==> src/rtl/tl_cntr_param.sv <==
// Parametrised round-robin traffic-light controller: straight and optional left-turn
// phases per approach, min/max green, multi-cycle yellow and a night flashing mode.
module tl_cntr_param #(
  parameter int N_DIR   = 2,
  parameter int LEFT_EN = 1,
  parameter int YEL_CYC = 3,
  parameter int MIN_GRN = 2,
  parameter int MAX_GRN = 15,
  localparam int DW = (N_DIR > 1) ? $clog2(N_DIR) : 1,
  localparam int TW = $clog2(MAX_GRN + YEL_CYC + 1)
) (
  input  logic             clk,
  input  logic             reset,
  input  logic [N_DIR-1:0] t_str,
  input  logic [N_DIR-1:0] t_left,
  input  logic             night,
  output logic [N_DIR-1:0] grn,
  output logic [N_DIR-1:0] yel,
  output logic [N_DIR-1:0] lgrn,
  output logic [N_DIR-1:0] lyel,
  output logic [DW-1:0]    dir,
  output logic [2:0]       stage
);

  localparam logic [2:0] ST_SG = 3'd0;
  localparam logic [2:0] ST_SY = 3'd1;
  localparam logic [2:0] ST_LG = 3'd2;
  localparam logic [2:0] ST_LY = 3'd3;
  localparam logic [2:0] ST_FL = 3'd4;

  localparam logic [TW-1:0] T_MIN  = TW'(MIN_GRN - 1);
  localparam logic [TW-1:0] T_MAX  = TW'(MAX_GRN - 1);
  localparam logic [TW-1:0] T_YEL  = TW'(YEL_CYC - 1);
  localparam logic [DW-1:0] D_LAST = DW'(N_DIR - 1);

  logic [2:0]    stage_q, stage_n;
  logic [DW-1:0] dir_q, dir_n, dir_inc;
  logic [TW-1:0] timer_q, timer_n;
  logic          blink_q, blink_n;
  logic          sense, grn_exit, yel_exit, left_req;

  // Round-robin successor; never steps into unused encodings when N_DIR is not a power of 2
  assign dir_inc  = (dir_q == D_LAST) ? '0 : dir_q + 1'b1;
  assign sense    = (stage_q == ST_LG) ? t_left[dir_q] : t_str[dir_q];
  assign grn_exit = (timer_q == T_MAX) || ((timer_q >= T_MIN) && (!sense || night));
  assign yel_exit = (timer_q == T_YEL);
  assign left_req = (LEFT_EN != 0) && t_left[dir_q];

  always_comb begin
    stage_n = stage_q;
    dir_n   = dir_q;
    timer_n = timer_q + 1'b1;
    blink_n = blink_q;
    case (stage_q)
      ST_SG, ST_LG: begin
        if (grn_exit) begin
          stage_n = (stage_q == ST_SG) ? ST_SY : ST_LY;
          timer_n = '0;
        end
      end
      ST_SY, ST_LY: begin
        if (yel_exit) begin
          timer_n = '0;
          if (night) begin
            stage_n = ST_FL;
            dir_n   = '0;
            blink_n = 1'b1;
          end else if (stage_q == ST_SY && left_req) begin
            stage_n = ST_LG;
          end else begin
            stage_n = ST_SG;
            dir_n   = dir_inc;
          end
        end
      end
      ST_FL: begin
        if (!night) begin
          stage_n = ST_SG;
          dir_n   = '0;
          timer_n = '0;
          blink_n = 1'b0;
        end else if (yel_exit) begin
          timer_n = '0;
          blink_n = ~blink_q;
        end
      end
      default: begin
        stage_n = ST_SG;
        dir_n   = '0;
        timer_n = '0;
        blink_n = 1'b0;
      end
    endcase
  end

  // State register stage
  always_ff @(posedge clk or posedge reset) begin
    if (reset) begin
      stage_q <= ST_SG;
      dir_q   <= '0;
      timer_q <= '0;
      blink_q <= 1'b0;
    end else begin
      stage_q <= stage_n;
      dir_q   <= dir_n;
      timer_q <= timer_n;
      blink_q <= blink_n;
    end
  end

  // Moore lamp decode from registered state only
  always_comb begin
    grn  = '0;
    yel  = '0;
    lgrn = '0;
    lyel = '0;
    case (stage_q)
      ST_SG:   grn[dir_q]  = 1'b1;
      ST_SY:   yel[dir_q]  = 1'b1;
      ST_LG:   lgrn[dir_q] = 1'b1;
      ST_LY:   lyel[dir_q] = 1'b1;
      ST_FL:   yel = {N_DIR{blink_q}};
      default: ;
    endcase
  end

  assign stage = stage_q;
  assign dir   = dir_q;

endmodule

==> config.mk <==
export PLATFORM = ihp-sg13g2
export DESIGN_NAME = tl_cntr_param
export DESIGN_NICKNAME = d
export VERILOG_FILES = /design/src/rtl/tl_cntr_param.sv
export SDC_FILE = /design/constraint.sdc
export NUM_CORES = 1
export LEC_CHECK = 0
export BUFFER_PORTS_ARGS = -buffer_cell sg13g2_buf_2
export CAP_MARGIN = 20
export CORE_AREA = 20 20 83 86
export DETAILED_ROUTE_END_ITERATION = 7
export DIE_AREA = 0 0 103 106
export SLEW_MARGIN = 0
export SYNTH_ARGS = -nofsm -noshare
export SYNTH_HDL_FRONTEND = slang
export SYNTH_SLANG_ARGS = --single-unit
export TNS_END_PERCENT = 100
==> constraint.sdc <==
create_clock -name clk -period 1.47 [get_ports clk]
set_input_delay 0.147 -clock clk [delete_from_list [all_inputs] [get_ports clk]]
set_output_delay 0.147 -clock clk [all_outputs]
set_load 0.005 [all_outputs]
==> out/results.ini, run 1 <==
[yosys]
avgSynthCellArea_um2 = 15.0
yosysTopAreaCell = dfrbpq_1
synth_cell_type_count = 30
synth_seq_cells = 10
synth_area_um2 = 1360
synthCells = 91
syn-num-nets = 98
synth_ff_type = dfrbpq_1
synth_top_area_share_pct = 36.0
ys_seq_area_share_pct = 36.0
yosysWarnings = 1
yosys-top-cells-area = dfrbpq_1, nor2_1, a21oi_1, nand2_1, buf_8

[cells_and_area]
drive_above_1_share_pct = 24.3
layout.nets = 124
num-fill-cells = 248
syn_to_final_growth_pct = 9.85
n_antenna_cell = 0

[floorplanning]
die_w_um = 103
core_area_um2 = 3770
dieArea_um2 = 10900
start_util_pct = 36.1
tap_cells = 0
chipHeight_um = 106
rows = 16
io_pins = 19

[sta]
max_slew_margin_pct = 91.4
drv_fanout = 0
period_needed_ns = 1.10
period_share_pct = 74.7
hold_viol_final = 0
hold_slack_ns = 0.214
maxSlewViolCount = 0
setup_violations = 0
timing.setup.tns_ns = 0
max_clock_freq_mhz = 911
final.setup_skew_ns = 0.000441
worst_pin_slew_ns = 0.217
rsz0062_at_grt = no

[route]
wl_metal4_um = 46
drtAntennaViolNets = 0
num_vias = 703
routedWlPerCell_um = 23.1
wl_um = 2660
drt-initial-drc-count = 39
drc = 0
viasPerCell = 6.11
routed-wl-metal3_um = 1010
dr.pass1.iters = 4
wl_metal2_um = 1600

[job]
cap_violations = 0

[clocking]
cts_sinks = 10
cts_resized = 0
cts_hold_buf = 0
cts_setup_buffers = 0
cts_tree = done
htree_levels = 1
cts_inserted_buffers = 3
clkLatencyLatePin_ns = 0.16
clkTransAtPathRegs_ns = 0.06
cts_buffer_depth = 2
root_buffer = buf_2

[setup_path]
cp_max_fo = 8
crit_required_ns = 1.50
startpoint_type = flip-flop
crit_arrival_ns = 1.13
path_class = reg -> reg
cp-end-kind = flip-flop

[placement]
gp_congestion = 0.453
io_buffers = 18
hpwl_um = 2170

[min_path]
min_path_type = in -> reg

[global_route]
grtUsageTotal_pct = 3.62
grt_pass1_vias = 664
grt_pass1_wl_um = 4330
grt-ovfl-total = 0
antenna_found_initial = 0
grt_max_degree = 9

[outcome]
run_status = completed

[pwr]
ir_drop_mv = 3.05
p_leak_nw = 147
p_per_area_nw_per_um2 = 799

## final timing paths
path                       cells past startpoint       start          to  slack, ns
min in group asynchronous                      2       reset  timer_q[4]       0.31
min                                            3       night     blink_q       0.21
max reg2reg                                    4  timer_q[0]         dir       0.37
min reg2reg                                    1  timer_q[0]  timer_q[0]       0.37
max                                            4  timer_q[0]         dir       0.37
max in group asynchronous                      3       reset  timer_q[1]       0.95
## per-stage QoR
step	cells	cell area, um^2	total power, W	setup WS [ns]	utilization [%]
3_5_place_dp	112	1470	0.00111	0.389	38.9
6_report	115	1500	0.00120	0.372	39.7
4_1_cts	115	1500	0.00120	0.373	39.7
3_3_place_gp	112	1470	0.00110	0.411	38.9
2_1_floorplan	91	1360	0.000990	0.493	-
5_1_grt	115	1500	0.00129	0.273	39.7
## layout by cell type (no fill, tap or decap), types with 2 or more instances in the layout
cell type / instances
a21oi_1: 8
a22oi_1: 2
and2_1: 4
buf_1: 7
buf_2: 21
dfrbpq_1: 10
inv_1: 3
mux2_1: 2
nand2_1: 9
nand2b_1: 2
nand3_1: 5
nor2_1: 15
nor3_1: 5
nor3_2: 2
nor4_2: 2
o21ai_1: 3
xor2_1: 3
## critical path, cell delays in order (launching register included)
cell and delay, ns:
dfrbpq_1 0.25, nor4_2 0.18, nand3_1 0.22, or4_1 0.23
a22oi_1 0.08
## per-layer routing
layer	track usage (%)	part of all wire, %	vias up
Metal5	0	0	-
Metal4	0	1.7	0
Metal3	4.54	38	14
Metal2	10.9	60	315
Metal1	-	-	374
## final cells by class
cell class | count | area (um^2) | share of cell area [%]
flip-flops and latches | 10 | 490 | 32.7
inverters | 4 | 23.6 | 1.58
multi-input cells | 73 | 742 | 49.6
repair buffers | 25 | 214 | 14.3
clock buffers | 3 | 27.2 | 1.82
## synthesized netlist by cell type (2+ instances only)
| master | n |
|---|---|
| buf_8 | 2 |
| nand2b_1 | 2 |
| nand3_1 | 5 |
| nor3_1 | 5 |
| dfrbpq_1 | 10 |
| inv_1 | 3 |
| xor2_1 | 3 |
| nor4_2 | 2 |
| mux2_1 | 2 |
| a21oi_1 | 8 |
| a22oi_1 | 2 |
| o21ai_1 | 3 |
| and2_1 | 4 |
| nand2_1 | 9 |
| nor3_2 | 2 |
| nor2_1 | 15 |
## where the power goes
part	total [W]	internal, W	switching (W)
clock network	0.0000956	0.0000406	0.0000549
logic	0.000495	0.000244	0.000251
registers	0.000605	0.000506	0.0000985
total	0.00120	0.000791	0.000404
## flip-flops by register name, summed over array words and instances, names as in the netlist
signal / cells
timer_q: 5
stage: 3
blink_q: 1
dir: 1
## cell families after synthesis
kind of cell / after synthesis / synth area share (%)
compound gates: 15 / 10.9
simple gates: 52 / 36.6
flops: 10 / 36.0
xor+xnor: 4 / 4.26
buf+inv: 8 / 9.59
mux: 2 / 2.66
Note: power is estimated with default switching activity, not from simulation.
==> run 2, diff against run 1 <==
--- a/config.mk
+++ b/config.mk
@@ -5,6 +5,7 @@
 export SDC_FILE = /design/constraint.sdc
 export NUM_CORES = 1
 export LEC_CHECK = 0
+export ABC_AREA = 1
 export BUFFER_PORTS_ARGS = -buffer_cell sg13g2_buf_2
 export CAP_MARGIN = 20
 export CORE_AREA = 20 20 83 86
==> constraint.sdc (replaced) <==
create_clock -name clk -period 1 [get_ports clk]
set_input_delay 0.1 -clock clk [delete_from_list [all_inputs] [get_ports clk]]
set_output_delay 0.1 -clock clk [all_outputs]
set_load 0.005 [all_outputs]
==> out/results.ini, run 2 <==
[outcome]
run_status = completed

[yosys]
synthCells = 97
ys_seq_area_share_pct = 39.4
synth_cell_type_count = 20
synth_area_um2 = 1240
avgSynthCellArea_um2 = 12.8
synth.most_common_cell = nand2_1
synth_top_area_share_pct = 39.4
yosysWarnings = 1
synth_common_cells = nand2_1, nor2_1, dfrbpq_1
synth_ff_type = dfrbpq_1
syn-num-nets = 104
yosys-top-cells-area = dfrbpq_1, nand2_1, nor2_1, nand3_1, nor3_1
synth_seq_cells = 10
yosysTopAreaCell = dfrbpq_1

[floorplanning]
io_pins = 19
core_area_um2 = 3770
die_w_um = 103
chipHeight_um = 106
dieArea_um2 = 10900
start_util_pct = 32.9
rows = 16
tap_cells = 0

[route]
drt-initial-drc-count = 40
num_vias = 685
wl_metal4_um = 17
wl_um = 2580
dr.pass1.iters = 4
drtAntennaViolNets = 0
drc = 0
routedWlPerCell_um = 19.7
wl_metal2_um = 1220
top_layer = Metal4
routed-wl-metal3_um = 1340
viasPerCell = 5.23

[pwr]
p_per_area_nw_per_um2 = 1150
total_power_w = 0.00180
ir_drop_mv = 14.0
p_leak_nw = 144

[setup_path]
startpoint_type = flip-flop
cp-startpoint = timer_q[1]
cp-end-kind = flip-flop
path_class = reg -> reg
crit_required_ns = 1.05
slowest_stage = dfrbpq_2
slowest_delay_ns = 0.20
r2r_cells = 6
path_cells = nor2b_2, nand4_1, a21oi_2, nand3_1, nand2_1, nand2_1
crit_arrival_ns = 1.01
r2r-start = timer_q[1]
crit_top_cell = nand2_1
cp_max_fo = 6

[global_route]
grtUsageTotal_pct = 3.31
grt_pass1_vias = 699
grt_max_degree = 9
grt-ovfl-total = 0
grt_pass1_wl_um = 4090
antenna_found_initial = 0

[cells_and_area]
drive_above_1_share_pct = 37.4
top_register = timer_q
num-fill-cells = 258
fin_util_pct = 41.4
largest_reg_flops = 5
final_common_cell = buf_2
syn_to_final_growth_pct = 25.7
n_antenna_cell = 0
final_cell_area_um2 = 1560
layout_common_cells = buf_2, nand2_1, buf_1
layout.nets = 140

[sta]
period_share_pct = 96.2
rsz0062_at_grt = yes
setup_violations = 0
max_clock_freq_mhz = 1040
worst_pin_slew_ns = 0.220
max_slew_margin_pct = 91.2
timing.setup.tns_ns = 0
maxSlewViolCount = 0
final.setup_skew_ns = 0.000864
drv_fanout = 0
period_needed_ns = 0.962
hold_viol_final = 0

[placement]
gp_congestion = 0.544
hpwl_um = 2040
io_buffers = 18
dpl_cell_area_um2 = 1430

[clocking]
root_buffer = buf_2
cts_inserted_buffers = 3
htree_levels = 1
cts_sinks = 10
cts_buffer_depth = 2
clkLatencyLatePin_ns = 0.16
cts_tree = done
cts_hold_buf = 0
clkTransAtPathRegs_ns = 0.06

[min_path]
hold_start = night
min_path_type = in -> reg
whs_path_depth = 5

[job]
cap_violations = 0

## run 2: cell count changes after synthesis, sizes merged, moves of 3 or more
cell / change
a21oi: -4
and2: -3
inv: +9
buf: -3
xor2: -3
nand2: +18
## run 2: layer usage
layer | global-route usage, % | up-vias
Metal1 | - | 387
Metal2 | 7.13 | 293
Metal3 | 6.22 | 5
Metal4 | 0 | 0
Metal5 | 0 | -
## run 2: worst paths after layout
kind                            slack [ns]         end
worst max-delay path                  0.04         dir
worst min-delay path                  0.27    stage[2]
worst max register to register        0.04         dir
worst min register to register        0.31  timer_q[0]
max in group asynchronous             0.52     blink_q
min in group asynchronous             0.32         dir
## run 2: cell families (layout without fill, tap and decap cells)
group           Yosys count  count (layout)  share of synthesized area, %
buf+inv                  14              48                          9.78
flops                    10              10                          39.4
xor+xnor                  2               2                          2.34
compound gates            8               8                          6.28
simple gates             63              63                          42.2
## run 2: area by class of cell
| type | count | area (um^2) | share of cell area, % |
|---|---|---|---|
| sequential | 10 | 499 | 31.9 |
| timing repair buffer | 32 | 265 | 17.0 |
| clock buffer | 3 | 27.2 | 1.74 |
| inverter | 13 | 103 | 6.62 |
| multi-input combinational | 73 | 668 | 42.7 |
## run 2: power breakdown
group          switching (W)  internal, W
logic               0.000481     0.000361
clock network      0.0000810    0.0000597
registers          0.0000863     0.000727
total               0.000648      0.00115
## run 2: critical path: cells and delay by family, from the launching register on
kind	cells	cell delay (ns)
and+or+nand+nor	5	0.47
DFF	1	0.20
AOI/OAI and AO/OA	1	0.18
## run 2: what timing repair did
action / CTS / global route
setup endpoints to repair: 1 / 14
pin swaps: 0 / 7
resized for setup: 1 / 16
setup buffers: 0 / 8
## run 2: metrics by stage
stage | setup slack [ns] | cells | hold WS [ns]
after floorplan | 0.115 | 97 | 0.269
after global placement | 0.0326 | 121 | 0.295
after detailed placement | 0.0352 | 121 | 0.297
after CTS | 0.0111 | 124 | 0.252
after global routing | -0.0306 | 131 | 0.301
final | 0.0378 | 131 | 0.274
==> run 3, diff against run 2 <==
==> constraint.sdc (replaced) <==
create_clock -name clk -period 0.9 [get_ports clk]
set_input_delay 0.09 -clock clk [delete_from_list [all_inputs] [get_ports clk]]
set_output_delay 0.09 -clock clk [all_outputs]
set_load 0.005 [all_outputs]
==> out/results.ini, run 3 (same netlist as run 2, synthesis figures left out) <==
[outcome]
run_status = finished with violations
violations = negative setup slack

[cells_and_area]
final_common_cell = buf_1
top_register = timer_q
seqCellArea_um2 = 497
stdcell_count = 157
multi_input_area_um2 = 704
drive_above_1_share_pct = 38.2
n_antenna_cell = 0
num-fill-cells = 255
fin_util_pct = 48.3
largest_reg_flops = 5
layout.nets = 166
layout_common_cells = buf_1, buf_2, nand2_1
syn_to_final_growth_pct = 46.7

[floorplanning]
rows = 16
die_w_um = 103
chipHeight_um = 106
start_util_pct = 32.9
core_area_um2 = 3770
dieArea_um2 = 10900
tap_cells = 0
io_pins = 19

[sta]
max_slew_margin_pct = 93.6
max_clock_freq_mhz = 959
timing.setup.tns_ns = -0.597
hold_viol_final = 0
setup_violations = 9
postLayoutSetupSlackWorst_ns = -0.143
hold_slack_ns = 0.229
final.setup_skew_ns = 0.00328
period_needed_ns = 1.04
maxSlewViolCount = 0
worst_pin_slew_ns = 0.162
drv_fanout = 0
period_share_pct = 116
rsz0062_at_grt = yes

[placement]
gp_congestion = 0.545
place_inst = 140
io_buffers = 18
pre_cts_ws_ns = -0.0751
hpwl_um = 2290

[clocking]
clkLatencyLatePin_ns = 0.15
cts_sinks = 10
cts_hold_buf = 0
cts_inserted_buffers = 3
htree_levels = 1
cts_buffer_depth = 2
root_buffer = buf_2
clkTransAtPathRegs_ns = 0.06
cts_tree = done

[pwr]
ir_drop_mv = 13.0
p_leak_nw = 127
swShare_pct = 36.9
pwr-share-clk_pct = 6.6
p_comb_share_pct = 55.0
seqPwrFrac_pct = 38.4
p_per_area_nw_per_um2 = 1270
internal_power_w = 0.00147
power.switching_w = 0.000857

[global_route]
grtUsageTotal_pct = 3.94
grt_max_degree = 7
antenna_found_initial = 0
grt_pass1_wl_um = 4790
grt-ovfl-total = 0
grt_pass1_vias = 824

[route]
viasPerCell = 5.24
num_vias = 822
drc = 0
routed-wl-metal3_um = 1390
drtAntennaViolNets = 0
drt-initial-drc-count = 58
routedWlPerCell_um = 19.4
wl_um = 3050
wl_metal4_um = 54
dr.pass1.iters = 4
wl_metal2_um = 1600

[setup_path]
cp_num_buf_inv = 2
cp_max_fo = 6
startpoint_type = flip-flop
cp-end-kind = flip-flop
crit_required_ns = 0.94
slowest_delay_ns = 0.20
crit_arrival_ns = 1.08
path_cells = nor2b_2, nand4_1, buf_2, a21oi_2, buf_1, nand3_1, nand2_1
slowest_stage = dfrbpq_1
cp_top_family = simple AND/OR/NAND/NOR gates
path_class = reg -> reg

[min_path]
min_path_type = in -> async

[job]
cap_violations = 0

==> run 3: changes by cell type in the layout (fill, tap and decap cells not counted), sizes merged <==
| cell | delta |
|---|---|
| buf | +26 |
==> run 3: worst reg2reg max path, stage delays in order (launching register included) <==
cell and delay [ns]:
dfrbpq_1 0.20, nor2b_2 0.11, nand4_1 0.11, buf_2 0.12, a21oi_2 0.13, buf_1 0.11
nand3_1 0.10, nand2_1 0.05
==> run 3: power groups by stage <==
stage / Clock, W / Sequential [W] / Combinational, W
global placement: 0 / 0.000884 / 0.000945
CTS: 0.000159 / 0.000890 / 0.00113
floorplan: 0 / 0.000875 / 0.000597
finish: 0.000153 / 0.000893 / 0.00128
detailed placement: 0 / 0.000887 / 0.000970
global route: 0.000171 / 0.000903 / 0.00142
==> run 3: path summary, 6_finish.rpt <==
path	startpoint	slack, ns	end	cells after the start
max	timer_q[1]	-0.14	stage[2]	7
min in group clk	night	0.28	stage[2]	6
max in group asynchronous	reset	0.49	dir	3
min	reset	0.23	timer_q[2]	2
min reg2reg	timer_q[0]	0.33	timer_q[0]	1
max reg2reg	timer_q[1]	-0.14	stage[2]	7
==> run 3: layout make-up <==
| cell class | instances | share of cell area, % |
|---|---|---|
| Multi-Input combinational cell | 73 | 38.6 |
| Timing Repair Buffer | 58 | 27.1 |
| Clock buffer | 3 | 1.49 |
| Sequential cell | 10 | 27.3 |
| Inverter | 13 | 5.57 |
==> run 3: through the flow <==
| step | power, W | instance area, um^2 |
|---|---|---|
| final | 0.00232 | 1820 |
| after global routing | 0.00250 | 1820 |
| after CTS | 0.00218 | 1740 |
| after detailed placement | 0.00186 | 1580 |
| after global placement | 0.00183 | 1580 |
| after floorplan | 0.00147 | 1240 |
==> run 3: what timing repair did <==
item / 4_1_cts / 5_1_grt
setup endpoints to repair: 18 / 18
gates resized for setup: 14 / 11
pin swaps: 8 / 5
setup buffers: 12 / 3
==> run 3: layer usage <==
layer / vias to the layer above / share of wire [%] / track usage (%)
Metal2: 372 / 52 / 9.75
Metal5: - / 0 / 0
Metal4: 0 / 1.8 / 0
Metal1: 439 / - / -
Metal3: 11 / 46 / 6.48
